[src/rtl/digit_frame_arbiter.sv]
// Round-robin arbiter sharing one 1-0-9-4 sequence detector between two
// four-digit requesters; flushes the detector between frames and returns a verdict.
//
// state | meaning
// INIT  | one flush cycle after reset; detector has no reset of its own
// IDLE  | sample requests, arbitrate, emit previous frame's done/match
// FEED  | steer granted digits onto the detector, counter 0..FRAME_LEN-1
// CHECK | flush detector, latch verdict for the owner

module digit_frame_arbiter #(
  parameter int         FRAME_LEN   = 4,
  parameter logic [3:0] FLUSH_DIGIT = 4'hF
) (
  input  logic       clock,
  input  logic       reset,
  input  logic       req_a,
  input  logic       req_b,
  input  logic [3:0] num_a,
  input  logic [3:0] num_b,
  input  logic       det_pattern,
  output logic [3:0] det_number,
  output logic       gnt_a,
  output logic       gnt_b,
  output logic       done_a,
  output logic       done_b,
  output logic       match,
  output logic       busy
);

  localparam int CNT_W = (FRAME_LEN > 1) ? $clog2(FRAME_LEN) : 1;
  localparam logic [CNT_W-1:0] CNT_LAST = CNT_W'(FRAME_LEN - 1);

  localparam logic [1:0] S_INIT  = 2'd0;
  localparam logic [1:0] S_IDLE  = 2'd1;
  localparam logic [1:0] S_FEED  = 2'd2;
  localparam logic [1:0] S_CHECK = 2'd3;

  localparam logic OWN_A = 1'b0;
  localparam logic OWN_B = 1'b1;

  logic [1:0]       state;
  logic [CNT_W-1:0] cnt;
  logic             owner;
  logic             last_gnt;
  logic             first_is_one;

  logic             any_req;
  logic             pick_b;
  logic [3:0]       fed_digit;
  logic             verdict;

  always_comb begin
    any_req = req_a | req_b;
    // On a tie the requester not served last wins.
    if (req_a && req_b) pick_b = (last_gnt == OWN_A);
    else                pick_b = req_b;
  end

  always_comb begin
    fed_digit  = (owner == OWN_B) ? num_b : num_a;
    det_number = (state == S_FEED) ? fed_digit : FLUSH_DIGIT;
  end

  // The detector only clears pattern on a leading 1, so a stale 1 from an
  // earlier matching frame is masked unless this frame also started with 1.
  assign verdict = det_pattern & first_is_one;
  assign busy    = (state != S_IDLE);

  always_ff @(posedge clock or posedge reset) begin
    if (reset) begin
      state        <= S_INIT;
      cnt          <= '0;
      owner        <= OWN_A;
      last_gnt     <= OWN_B;
      first_is_one <= 1'b0;
      gnt_a        <= 1'b0;
      gnt_b        <= 1'b0;
      done_a       <= 1'b0;
      done_b       <= 1'b0;
      match        <= 1'b0;
    end else begin
      done_a <= 1'b0;
      done_b <= 1'b0;
      match  <= 1'b0;
      case (state)
        S_INIT: begin
          state <= S_IDLE;
        end
        S_IDLE: begin
          if (any_req) begin
            state <= S_FEED;
            owner <= pick_b;
            gnt_a <= ~pick_b;
            gnt_b <= pick_b;
            cnt   <= '0;
          end
        end
        S_FEED: begin
          if (cnt == '0) first_is_one <= (fed_digit == 4'd1);
          if (cnt == CNT_LAST) begin
            state <= S_CHECK;
            gnt_a <= 1'b0;
            gnt_b <= 1'b0;
          end else begin
            cnt <= cnt + 1'b1;
          end
        end
        S_CHECK: begin
          done_a   <= (owner == OWN_A);
          done_b   <= (owner == OWN_B);
          match    <= verdict;
          last_gnt <= owner;
          state    <= S_IDLE;
        end
        default: begin
          state <= S_INIT;
        end
      endcase
    end
  end

endmodule

[config.mk]
export PLATFORM = ihp-sg13g2
export DESIGN_NAME = digit_frame_arbiter
export DESIGN_NICKNAME = d
export VERILOG_FILES = /design/src/rtl/digit_frame_arbiter.sv
export SDC_FILE = /design/constraint.sdc
export NUM_CORES = 1
export LEC_CHECK = 0
export BUFFER_PORTS_ARGS = -buffer_cell sg13g2_buf_2
export CELL_PAD_IN_SITES_DETAIL_PLACEMENT = 1
export CELL_PAD_IN_SITES_GLOBAL_PLACEMENT = 1
export CORE_AREA = 30 30 93 96
export CTS_CLUSTER_DIAMETER = 50
export CTS_CLUSTER_SIZE = 7
export DETAILED_ROUTE_END_ITERATION = 8
export DIE_AREA = 0 0 123 126
export GPL_TIMING_DRIVEN = 0
export PLACE_DENSITY_LB_ADDON = 0.1
export SYNTH_ARGS = -nofsm -noshare
export SYNTH_HDL_FRONTEND = slang
export SYNTH_SLANG_ARGS = --single-unit
[constraint.sdc]
create_clock -name clock -period 0.8 [get_ports clock]
set_input_delay 0.12 -clock clock [delete_from_list [all_inputs] [get_ports clock]]
set_output_delay 0.12 -clock clock [all_outputs]
set_load 0.05 [all_outputs]
**After elaboration in Yosys (flattened, before gate mapping)**

Cells that the tools add are included.

- Register bits after elaboration: 12
- Input port bits: 13

- Add/subtract/negate cells: 1
- Equality and inequality tests: 9
- Mux-type cells: 17
- Bitwise gates (word level): 5
- Reductions and logical operators: 10

Operators by type and width:

| operator | number |
|---|---|
| 2-to-1 mux 2 bit | 4 |
| 2-to-1 mux 4 bit | 2 |
| 2-to-1 mux 1 bit | 7 |
| == test 2 bit (second input constant) | 3 |
| case mux 2 bit (3 select lines) | 1 |
| AND reduction 2 bit | 3 |
| AND reduction 3 bit | 2 |
| == test 4 x 1 -> 1 bit (second input constant) | 1 |
| zero test 2 bit | 2 |
| != test 2 x 1 -> 1 bit (second input constant) | 2 |
| != test 2 bit (second input constant) | 2 |
| case mux 1 bit (2 select lines) | 2 |
| case mux 2 bit (2 select lines) | 1 |
| NOT 1 bit | 3 |
| adder 2 x 1 -> 2 bit (second input constant) | 1 |
| == test 2 x 1 -> 1 bit (second input constant) | 1 |
| nonzero test 2 bit | 1 |
| OR reduction 2 bit | 1 |
| AND 1 bit | 1 |
| logical AND 1 bit | 1 |
| OR 1 bit | 1 |

**Depth between registers and ports, before layout**

Gate-level depths: netlist of the first run.

- Depth in word-level cells: 5
- Mapped depth: 5
- Gate-level depth less buffers: 4

**Worst setup path after synthesis of the first run**

No wires, ideal clock.

- Path type: register to register
- Start: register state[1]
- End: register first_is_one
- Data arrival time: 857 ps
- Slack: -199 ps
- Cell stages (with the launch flop): 5
- Buffers on the path: 0
- Cell sequence: dfrbpq_1 > inv_2 > nor2_2 > nand3_1 > o21ai_1

- Longest elaborated chain between the ends: 2

RTL lines:

| element | RTL line | source |
|---|---|---|
| from (decl) | 41 | `logic [1:0] state;` |
| from (signal assigned) | 71 | `state <= S_INIT;` |
| from (signal assigned) | 87 | `state <= S_IDLE;` |
| from (signal assigned) | 91 | `state <= S_FEED;` |
| == test 2 bit | 85 | `case (state)` |
| AND reduction 2 bit (no source line) | -- |  |
| to (signal assigned) | 99 | `if (cnt == '0) first_is_one <= (fed_digit == 4'd1);` |
| to (decl) | 45 | `logic first_is_one;` |

Every way passes these cells.
A chain may end at the register's enable or synchronous reset.

**Final worst setup path of the first run**

- Start: register owner
- End: output det_number[0]

- Longest elaborated chain between the ends: 2

RTL lines:

| element | RTL line | source |
|---|---|---|
| from (decl) | 43 | `logic owner;` |
| from (signal assigned) | 92 | `owner <= pick_b;` |
| 2-to-1 mux 4 bit | 60 | `fed_digit = (owner == OWN_B) ? num_b : num_a;` |
| 2-to-1 mux 4 bit | 61 | `det_number = (state == S_FEED) ? fed_digit : FLUSH_DIGIT;` |
| to (decl) | 21 | `output logic [3:0] det_number,` |

Every way passes these cells.

==> reports/metrics.csv, run 1 <==
stage,metric,value,unit
run_status,status,"finished, violations left",
run_status,failing checks,negative setup slack,
final_layout,ANT cells,0,
final_layout,sequential standard cell area,593,µm²
final_layout,Filler cells,290,
sta,fmax,978,MHz
final_layout,final net count,121,
grt,gr busiest metal,Metal2,
grt,vias in the first global route,632,
final_layout,Multi-input gate area,503,µm²
floorplanning,initial core utilization,28.6,%
synth,Mapped Nets,83,
clock_tree,hold_buf cts,0,
grt,GR Util Metal4,0,%
synth,Mean Syn Cell Area,16.4,µm²
floorplanning,# IOs,23,
grt,grt ovf,0,
critical_path,CP arrival,0.90,ns
grt,GRT Metal3 Usage,4.16,%
critical_path,Setup crit end kind,output port,
critical_path,max incr delay on CP,0.21,ns
pwr,Max VDD drop,7.35,mV
final_layout,share of post-route cells with drive strength above 1,40.2,%
placed_design,# port buffers,22,
synth,Seq cells post-synth,12,
critical_path,Critical Path Slowest Stage Cell,dfrbpq_2,
clock_tree,Max Buffers Root-to-Sink,2,
floorplanning,n_taps,0,
pwr,Leak Pwr,150,nW
sta,Final Max Slew Viols,0,
sta,RSZ-0062 raised after global routing,true,
clock_tree,CTS sink cnt,12,
clock_tree,Num CTS Buffers,3,
critical_path,data required time of the worst path,0.68,ns
grt,GRT Total Usage,2.56,%
synth,synthesized cell area,0.00115,mm²
clock_tree,htree depth,1,
critical_path,critical path type,reg2out,
sta,worst setup margin,-0.222,ns
clock_tree,Root Driver,buf_2,
critical_path,WP buf/inv,3,
grt,largest net degree at the start of global routing,9,
placed_design,setup slack at placement,-0.234,ns
critical_path,reg2reg end,first_is_one,
placed_design,RePlAce Congestion,0.505,
pwr,Power Density,1870,mW/mm²
sta,Worst Skew,0.00484,ns
sta,crit share post-route,128,%
final_layout,Final Util,41.2,%
clock_tree,Clock Latency Late Sink,0.17,ns
synth,Syn. warnings,1,
critical_path,CP dominant cell by count,buf_8,
run,number of max-cap violations,0,
sta,Setup-failing EPs final,6,
drt,1st-iter DRT viols,34,
placed_design,HPWL after DPL,2.28,mm
grt,first-pass GRT wire length,4.31,mm
drt,vias,574,
critical_path,Worst Reg-to-Reg Cells,8,
floorplanning,Die X,123,µm
worst_hold_path,Worst Hold Endpoint,match,
critical_path,CP startpoint kind,register,
sta,"Hold Vio Cnt, Final",0,
critical_path,worst-path fanout max,5,
synth,main flop type after synthesis,dfrbpq_1,
floorplanning,die area,0.0155,mm²
clock_tree,Clock Pin Slew Worst Setup and Hold Paths,0.07,ns
sta,slew of the pin with the lowest slew margin,0.255,ns
grt,initial antenna violation count,0,
drt,Avg WL per Cell,26.8,µm
synth,sequential cell area fraction in the yosys report,51.2,%
worst_hold_path,hold path depth,2,
critical_path,worst path cell trace,buf_8 -> buf_16 -> mux2_2 -> or2_1 -> buf_8,
synth,synth unique cells,22,
worst_hold_path,Hold Crit Start,det_pattern,
sta,minimum clock period,1.02,ns
floorplanning,Row Count,17,
pwr,total power,0.00310,W
floorplanning,Die H,126,µm
critical_path,r2r setup slk,-0.19,ns
sta,Slew HR,89.8,%
drt,final WL,2.86,mm
grt,Metal2 Resource Use GR,6.36,%
drt,DRC,0,
critical_path,Worst R2R Start,owner,
critical_path,Worst path top cell family by delay,buffers and inverters,
worst_hold_path,hold crit path type,in2reg,
drt,vias per cell,5.36,
floorplanning,area of the core,0.00401,mm²
sta,max-fanout violation count,0,
drt,Detailed Routing Iterations Pass 1,4,
drt,post-route ant nets,0,
clock_tree,CTS tree,done,
final_layout,Syn-to-layout area delta,43.9,%
synth,Cells after Synth,70,
[layout by cell type, fill, tap and decap left out, types with 2 or more instances in the layout]
| cell type | n |
|---|---|
| nand3_1 | 4 |
| nor2_1 | 5 |
| or2_1 | 2 |
| nand2_1 | 5 |
| a21oi_1 | 7 |
| dfrbpq_2 | 3 |
| o21ai_1 | 7 |
| dfrbpq_1 | 9 |
| buf_1 | 7 |
| and3_1 | 3 |
| buf_4 | 4 |
| nor3_1 | 2 |
| buf_16 | 2 |
| a21o_1 | 3 |
| inv_2 | 2 |
| nand2b_1 | 4 |
| inv_1 | 2 |
| nor2_2 | 2 |
| buf_2 | 21 |
| buf_8 | 6 |
[layer usage]
layer,wire length (µm),up-vias
Metal5,0,-
Metal4,7,0
Metal3,1330,2
Metal2,1520,247
Metal1,-,325
[cell usage after synthesis (2+ instances only)]
| library cell | n | share of area, % |
|---|---|---|
| a21o_1 | 3 | 3.3 |
| a21oi_1 | 7 | 5.5 |
| and3_1 | 3 | 3.3 |
| buf_2 | 2 | 1.6 |
| dfrbpq_1 | 12 | 51 |
| inv_1 | 3 | 1.4 |
| nand2_1 | 5 | 3.2 |
| nand2b_1 | 4 | 3.2 |
| nand3_1 | 4 | 3.2 |
| nor2_1 | 6 | 3.8 |
| nor2b_1 | 2 | 1.6 |
| nor3_1 | 2 | 1.6 |
| o21ai_1 | 7 | 5.5 |
| or2_1 | 2 | 1.6 |
[through the flow]
step	area, µm²	instances	TNS (ns)	hold WS (ns)
5_1_grt	1650	107	-1.29	0.106
3_5_place_dp	1390	97	-0.760	0.279
4_1_cts	1560	106	-0.909	0.106
6_report	1650	107	-0.887	0.111
2_1_floorplan	1150	70	-0.232	0.225
3_3_place_gp	1350	92	-0.0342	0.276
[worst max path at each step]
stage	startpoint	endpoint	slack, ns	cells past startpoint
global route	owner	det_number[0]	-0.27	5
finish	owner	det_number[0]	-0.22	5
detailed placement	owner	det_number[0]	-0.23	5
CTS	owner	det_number[0]	-0.24	5
floorplan	owner	first_is_one	-0.20	4
global placement	owner	det_number[0]	-0.03	4
[state kept, by name (all words and copies together), names as in the netlist]
signal,count
owner,1
done_a,1
gnt_b,1
done_b,1
gnt_a,1
state,2
last_gnt,1
match,1
first_is_one,1
cnt,2
[layout make-up]
type	instances	share of cell area, %
flip-flops and latches	12	35.9
multi-input cells	51	30.4
repair buffers	33	26.7
plain buffers	3	3.40
clock buffers	4	2.09
inverters	4	1.54
[power by group]
group / switching [W] / total, W / internal (W)
Combinational: 0.000744 / 0.00159 / 0.000845
Clock: 0.000123 / 0.000212 / 0.0000891
Sequential: 0.000130 / 0.00129 / 0.00116
Total: 0.000997 / 0.00310 / 0.00210
[kinds of logic (layout without fill, tap and decap cells)]
kind of cell           count (synthesis)  in the layout  share of synthesized area [%]
AO/OA/AOI/OAI                         18             18                           15.3
buffers and inverters                  7             44                           5.69
multiplexers                           1              1                           1.74
AND/OR/NAND/NOR                       32             32                           26.1
flip-flops                            12             12                           51.2
[repair_timing]
| item | in CTS | in global routing |
|---|---|---|
| resized for setup | 17 | 9 |
| pin swaps | 2 | 6 |
| setup buffers | 5 | 1 |
| setup endpoints to repair | 8 | 8 |
Power figures use the tool's default switching activity.
==> run 2, diff against run 1 <==
--- a/config.mk
+++ b/config.mk
@@ -14,6 +14,7 @@
 export DETAILED_ROUTE_END_ITERATION = 8
 export DIE_AREA = 0 0 123 126
 export GPL_TIMING_DRIVEN = 0
+export MAX_ROUTING_LAYER = Metal4
 export PLACE_DENSITY_LB_ADDON = 0.1
 export SYNTH_ARGS = -nofsm -noshare
 export SYNTH_HDL_FRONTEND = slang
==> constraint.sdc (replaced) <==
create_clock -name clock -period 0.88 [get_ports clock]
set_input_delay 0.132 -clock clock [delete_from_list [all_inputs] [get_ports clock]]
set_output_delay 0.132 -clock clock [all_outputs]
set_load 0.05 [all_outputs]
==> run 2 against run 1 <==
Effect of this change:
- the run still ends with negative setup slack unresolved
- core utilization rose by 0.77 points
- cell count rose by 11%
- hold slack improved by 0.013 ns
- die area did not move
- critical path type unchanged
- critical endpoint unchanged
- largest cell class unchanged
==> reports/metrics.csv, run 2 (synthesis results as in run 1) <==
stage,metric,value,unit,change
drt,final WL,3.12,mm,was 2.86 mm
pwr,clock network power share,6.6,%,was 6.9%
pwr,Leak Pwr,144,nW,was 150 nW
clock_tree,Max Buffers Root-to-Sink,2,,unchanged
pwr,Sequential Power Share,42.1,%,was 41.8%
sta,RSZ-0062 raised after global routing,true,,unchanged
sta,Slew HR,89.8,%,about the same
drt,vias,638,,was 574
run,number of max-cap violations,0,,unchanged
grt,initial antenna violation count,0,,unchanged
final_layout,"most common cell after layout, fill and taps aside",buf_2,,unchanged
drt,Detailed Routing Iterations Pass 1,4,,unchanged
pwr,Power Density,1650,mW/mm²,was 1870 mW/mm²
clock_tree,CTS sink cnt,12,,unchanged
placed_design,HPWL after DPL,2.38,mm,was 2.28 mm
grt,largest net degree at the start of global routing,9,,unchanged
drt,Metal4 wire len,32,µm,was 7 µm
sta,fmax,1010,MHz,
clock_tree,hold_buf cts,0,,unchanged
final_layout,largest registers,"cnt: 2 flops, state: 2 flops",,unchanged
critical_path,critical path type,reg2out,,unchanged
clock_tree,Root Driver,buf_2,,unchanged
floorplanning,initial core utilization,28.6,%,unchanged
floorplanning,Die H,126,µm,unchanged
grt,GRT Total Usage,3.83,%,was 2.56%
placed_design,# port buffers,22,,unchanged
sta,max-fanout violation count,0,,unchanged
drt,Metal3 wire length,1.09,mm,was 1.33 mm
critical_path,r2r setup slk,-0.09,ns,was -0.19 ns
pwr,switching share of total power,33.7,%,was 32.2%
pwr,Int Pwr,0.00184,W,was 0.00210 W
floorplanning,Die X,123,µm,unchanged
drt,Metal2 Wirelength,2.00,mm,was 1.52 mm
sta,Worst Hold Slack,0.123,ns,was 0.111 ns
final_layout,"commonest non-fill, non-tap cells in the layout","buf_2, buf_1, dfrbpq_1",,"was buf_2, dfrbpq_1, a21oi_1, o21ai_1, buf_1"
sta,worst setup margin,-0.107,ns,was -0.222 ns
sta,Worst Skew,0.00166,ns,was 0.00484 ns
clock_tree,Num CTS Buffers,3,,unchanged
critical_path,CP startpoint kind,register,,unchanged
drt,post-route ant nets,0,,unchanged
drt,DRC,0,,unchanged
critical_path,Worst Reg-to-Reg Cells,7,,was 8
final_layout,share of post-route cells with drive strength above 1,35.3,%,was 40.2%
critical_path,Setup crit end kind,output port,,unchanged
final_layout,Filler cells,292,,was 290
worst_hold_path,hold crit path type,in2reg,,unchanged
critical_path,CP endpoint,det_number[0],,unchanged
final_layout,final net count,134,,was 121
critical_path,CP arrival,0.85,ns,was 0.90 ns
critical_path,worst-path fanout max,8,,was 5
sta,Final Max Slew Viols,0,,unchanged
pwr,total power,0.00278,W,was 0.00310 W
clock_tree,Clock Latency Late Sink,0.17,ns,about the same
grt,vias in the first global route,685,,was 632
sta,slew of the pin with the lowest slew margin,0.255,ns,about the same
sta,minimum clock period,0.987,ns,
pwr,Gate power share,51.4,%,was 51.3%
pwr,net switching power,0.000939,W,was 0.000997 W
placed_design,area of placed instances,0.00138,mm²,was 0.00139 mm²
sta,"Hold Vio Cnt, Final",0,,unchanged
drt,1st-iter DRT viols,29,,was 34
drt,vias per cell,5.36,,about the same
floorplanning,n_taps,0,,unchanged
floorplanning,# IOs,23,,unchanged
critical_path,data required time of the worst path,0.75,ns,was 0.68 ns
sta,crit share post-route,112,%,
run_status,status,"finished, violations left",,unchanged
final_layout,area of all placed cells without fillers,0.00168,mm²,was 0.00165 mm²
grt,grt ovf,0,,unchanged
floorplanning,die area,0.0155,mm²,unchanged
floorplanning,Row Count,17,,unchanged
clock_tree,CTS tree,done,,unchanged
final_layout,Syn-to-layout area delta,46.6,%,was 43.9%
run_status,failing checks,negative setup slack,,unchanged
sta,Setup-failing EPs final,6,,unchanged
floorplanning,area of the core,0.00401,mm²,unchanged
critical_path,Worst R2R Start,state[1],,was owner
critical_path,reg2reg end,first_is_one,,unchanged
clock_tree,Clock Pin Slew Worst Setup and Hold Paths,0.07,ns,about the same
drt,Avg WL per Cell,26.2,µm,was 26.8 µm
final_layout,ANT cells,0,,unchanged
critical_path,Crit. Startpoint,state[1],,was owner
pwr,Max VDD drop,11.6,mV,was 7.35 mV
clock_tree,htree depth,1,,unchanged
placed_design,RePlAce Congestion,0.592,,was 0.505
final_layout,Final Util,42.0,%,was 41.2%
grt,first-pass GRT wire length,4.58,mm,was 4.31 mm
-- run 2: cell types whose count changed in the layout (fill, tap and decap cells not counted), sizes merged --
cell  previous run  this run
buf             40        52
-- run 2: timing repair --
action                     CTS  global route
pin swaps                    8             4
setup endpoints to repair    9             6
setup buffers               10            11
resized for setup           19             8
-- run 2: how the worst min path moves through the flow --
stage	startpoint	end	slack, ns	depth (start not counted)
finish	det_pattern	match	0.12	2
global route	det_pattern	match	0.12	2
CTS	det_pattern	match	0.12	2
global placement	first_is_one	match	0.29	1
floorplan	det_pattern	match	0.24	1
detailed placement	first_is_one	match	0.28	1
-- run 2: layer usage --
| metal | GRT usage [%] | vias to the layer above | share of wire, % |
|---|---|---|---|
| Metal5 | - | - | 0 |
| Metal1 | - | 349 | - |
| Metal2 | 7.35 | 279 | 64 |
| Metal4 | 0 | 0 | 1.0 |
| Metal3 | 4.07 | 10 | 35 |
-- run 2: worst max-delay path: stages, from the launching register on --
cell      delay (ns)
dfrbpq_2        0.23
buf_8           0.08
buf_8           0.07
nand2b_1        0.07
or2_1           0.13
buf_8           0.09
-- run 2: power by group through the flow --
stage	Combinational [W]	Sequential, W	Clock [W]
finish	0.00143	0.00117	0.000183
global placement	0.000976	0.00118	0
detailed placement	0.00102	0.00118	0
global route	0.00155	0.00119	0.000204
floorplan	0.000609	0.00127	0
CTS	0.00127	0.00117	0.000187
-- run 2: layout make-up --
class	instances	area (µm²)	share of cell area (%)
repair buffers	46	464	27.6
flip-flops and latches	12	593	35.2
clock buffers	3	27.2	1.62
inverters	4	25.4	1.51
plain buffers	3	70.8	4.20
multi-input cells	51	503	29.8
-- run 2: through the flow --
step	std cells	TNS, ns	setup WS (ns)
2_1_floorplan	70	-0.119	-0.119
3_3_place_gp	92	0	0.0331
3_5_place_dp	97	-0.331	-0.147
4_1_cts	109	-0.633	-0.178
5_1_grt	119	-0.882	-0.165
6_report	119	-0.491	-0.107
==> run 3, diff against run 2 <==
--- a/config.mk
+++ b/config.mk
@@ -5,7 +5,7 @@
 export SDC_FILE = /design/constraint.sdc
 export NUM_CORES = 1
 export LEC_CHECK = 0
-export BUFFER_PORTS_ARGS = -buffer_cell sg13g2_buf_2
+export BUFFER_PORTS_ARGS = -buffer_cell sg13g2_buf_4
 export CELL_PAD_IN_SITES_DETAIL_PLACEMENT = 1
 export CELL_PAD_IN_SITES_GLOBAL_PLACEMENT = 1
 export CORE_AREA = 30 30 93 96
==> constraint.sdc (replaced) <==
create_clock -name clock -period 1.1 [get_ports clock]
set_input_delay 0.165 -clock clock [delete_from_list [all_inputs] [get_ports clock]]
set_output_delay 0.165 -clock clock [all_outputs]
set_load 0.05 [all_outputs]
==> run 3 against run 2 <==
Effect of this change:
- the flow now finishes without violations
- highest routed layer is now Metal3
- sequential share of layout area increased by 1.7 points
- clock power decreased by 22%
- setup slack improved by 0.17 ns
- combinational power decreased by 32%
- total power decreased by 26%
- non-clock buffer count decreased by 16
- clock-buffer cell count unchanged
- global-route usage decreased by 0.22 points
- critical path depth unchanged
- final area decreased by 4.5%
- critical endpoint unchanged
- core utilization decreased by 1.9 points
- register-to-register slack improved by 0.35 ns
==> reports/metrics.csv, run 3 (synthesis results as in run 1) <==
stage,metric,value,unit,change
run_status,status,finished clean,,"was finished, violations left"
critical_path,Crit. Startpoint,state[0],,was state[1]
drt,vias,571,,was 638
final_layout,Filler cells,293,,was 292
clock_tree,CTS tree,done,,unchanged
pwr,Gate power share,47.4,%,was 51.4%
pwr,switching share of total power,33.5,%,was 33.7%
pwr,Int Pwr,0.00136,W,was 0.00184 W
final_layout,Syn-to-layout area delta,40.0,%,was 46.6%
pwr,clock network power share,6.9,%,was 6.6%
floorplanning,area of the core,0.00401,mm²,unchanged
pwr,total power,0.00205,W,was 0.00278 W
floorplanning,Die H,126,µm,unchanged
sta,Fin Setup TNS,0,ns,was -0.491 ns
drt,post-route ant nets,0,,unchanged
drt,final WL,2.82,mm,was 3.12 mm
final_layout,"most common cell after layout, fill and taps aside",buf_4,,was buf_2
sta,max-fanout violation count,0,,unchanged
sta,Slew HR,90.5,%,was 89.8%
pwr,Max VDD drop,4.38,mV,was 11.6 mV
final_layout,Final Util,40.1,%,was 42.0%
critical_path,critical path type,reg2out,,unchanged
final_layout,ANT cells,0,,unchanged
placed_design,HPWL after DPL,2.35,mm,was 2.38 mm
critical_path,CP arrival,0.88,ns,was 0.85 ns
clock_tree,htree depth,1,,unchanged
sta,Setup-failing EPs final,0,,was 6
clock_tree,CTS sink cnt,12,,unchanged
critical_path,Setup crit end kind,output port,,unchanged
floorplanning,initial core utilization,28.6,%,unchanged
critical_path,CP startpoint kind,register,,unchanged
final_layout,share of post-route cells with drive strength above 1,36.9,%,was 35.3%
floorplanning,Die X,123,µm,unchanged
critical_path,data required time of the worst path,0.94,ns,was 0.75 ns
clock_tree,Max Buffers Root-to-Sink,2,,unchanged
clock_tree,Num CTS Buffers,3,,unchanged
final_layout,final net count,118,,was 134
grt,largest net degree at the start of global routing,9,,unchanged
pwr,Leak Pwr,151,nW,was 144 nW
clock_tree,Clock Latency Late Sink,0.17,ns,about the same
pwr,net switching power,0.000686,W,was 0.000939 W
sta,fmax,961,MHz,
sta,"Hold Vio Cnt, Final",0,,unchanged
final_layout,largest registers,"cnt: 2 flops, state: 2 flops",,unchanged
run,number of max-cap violations,0,,unchanged
clock_tree,Clock Pin Slew Worst Setup and Hold Paths,0.06,ns,was 0.07 ns
floorplanning,Row Count,17,,unchanged
grt,first-pass GRT wire length,4.35,mm,was 4.58 mm
pwr,Sequential Power Share,45.7,%,was 42.1%
placed_design,RePlAce Congestion,0.592,,about the same
grt,grt ovf,0,,unchanged
sta,Worst Skew,0.00389,ns,was 0.00166 ns
floorplanning,n_taps,0,,unchanged
floorplanning,# IOs,23,,unchanged
worst_hold_path,hold crit path type,in2reg,,unchanged
drt,vias per cell,5.54,,was 5.36
drt,1st-iter DRT viols,28,,was 29
sta,slew of the pin with the lowest slew margin,0.237,ns,was 0.255 ns
sta,Final Max Slew Viols,0,,unchanged
grt,vias in the first global route,648,,was 685
critical_path,reg2reg end,first_is_one,,unchanged
clock_tree,hold_buf cts,0,,unchanged
grt,Metal2 Resource Use GR,6.90,%,was 7.35%
pwr,Power Density,1280,mW/mm²,was 1650 mW/mm²
grt,GR Util Metal4,0,%,unchanged
sta,RSZ-0062 raised after global routing,false,,was true
grt,gr busiest metal,Metal2,,unchanged
sta,crit share post-route,94.6,%,
critical_path,Worst R2R Start,state[0],,was state[1]
critical_path,worst-path fanout max,8,,unchanged
grt,GRT Total Usage,3.62,%,was 3.83%
critical_path,CP endpoint,det_number[0],,unchanged
placed_design,# port buffers,22,,unchanged
sta,minimum clock period,1.04,ns,
grt,GRT Metal3 Usage,3.87,%,was 4.07%
final_layout,"commonest non-fill, non-tap cells in the layout","buf_4, dfrbpq_1, a21oi_1, o21ai_1, nor2_1",,"was buf_2, buf_1, dfrbpq_1"
floorplanning,die area,0.0155,mm²,unchanged
critical_path,Worst Reg-to-Reg Cells,6,,was 7
clock_tree,Root Driver,buf_2,,unchanged
drt,Avg WL per Cell,27.4,µm,was 26.2 µm
critical_path,r2r setup slk,0.26,ns,was -0.09 ns
worst_hold_path,Hold Crit Start,det_pattern,,unchanged
grt,initial antenna violation count,0,,unchanged
drt,DRC,0,,unchanged
drt,Detailed Routing Iterations Pass 1,4,,unchanged
==> run 3: area by class of cell <==
| class | count | area (µm²) | area share (%) |
|---|---|---|---|
| inverters | 4 | 23.6 | 1.47 |
| multi-input cells | 51 | 495 | 30.8 |
| repair buffers | 31 | 450 | 28.0 |
| plain buffers | 2 | 18.1 | 1.13 |
| flip-flops and latches | 12 | 593 | 36.9 |
| clock buffers | 3 | 27.2 | 1.69 |
==> run 3: stage by stage <==
step / setup WS, ns / hold slack, ns / instance area (µm²) / instances
3_5_place_dp: 0.0564 / 0.279 / 1500 / 97
6_report: 0.0591 / 0.161 / 1610 / 103
3_3_place_gp: 0.249 / 0.285 / 1470 / 92
2_1_floorplan: 0.101 / 0.268 / 1150 / 70
5_1_grt: 0.00531 / 0.143 / 1610 / 103
4_1_cts: 0.000195 / 0.155 / 1570 / 100
==> run 3: worst min path at each step <==
stage / slack, ns / depth (start not counted) / to
global route: 0.14 / 2 / match
CTS: 0.15 / 2 / match
detailed placement: 0.28 / 1 / match
finish: 0.16 / 2 / match
floorplan: 0.27 / 2 / first_is_one
global placement: 0.28 / 1 / match
==> run 3: routing by layer <==
| metal | wire length (µm) | up-vias |
|---|---|---|
| Metal5 | 0 | - |
| Metal4 | 0 | 0 |
| Metal3 | 1090 | 0 |
| Metal2 | 1730 | 255 |
| Metal1 | - | 316 |
==> run 3: timing repair <==
action	CTS	global route
endpoints found under the setup margin	4	2
pin swaps	0	1
gates cloned	0	0
setup buffers	0	4
gates resized for setup	10	2
==> run 3: power groups by stage <==
stage	Sequential [W]	Clock, W	Combinational, W
floorplan	0.00102	0	0.000487
global placement	0.000942	0	0.000841
detailed placement	0.000945	0	0.000877
CTS	0.000943	0.000148	0.000939
global route	0.000950	0.000162	0.00106
finish	0.000937	0.000142	0.000971
==> run 3: worst max-delay path, stage by stage, from the launching register on <==
cell and delay (ns):
dfrbpq_2 0.21, buf_2 0.09, buf_4 0.10, nand2b_1 0.10, or2_1 0.13, buf_8 0.09
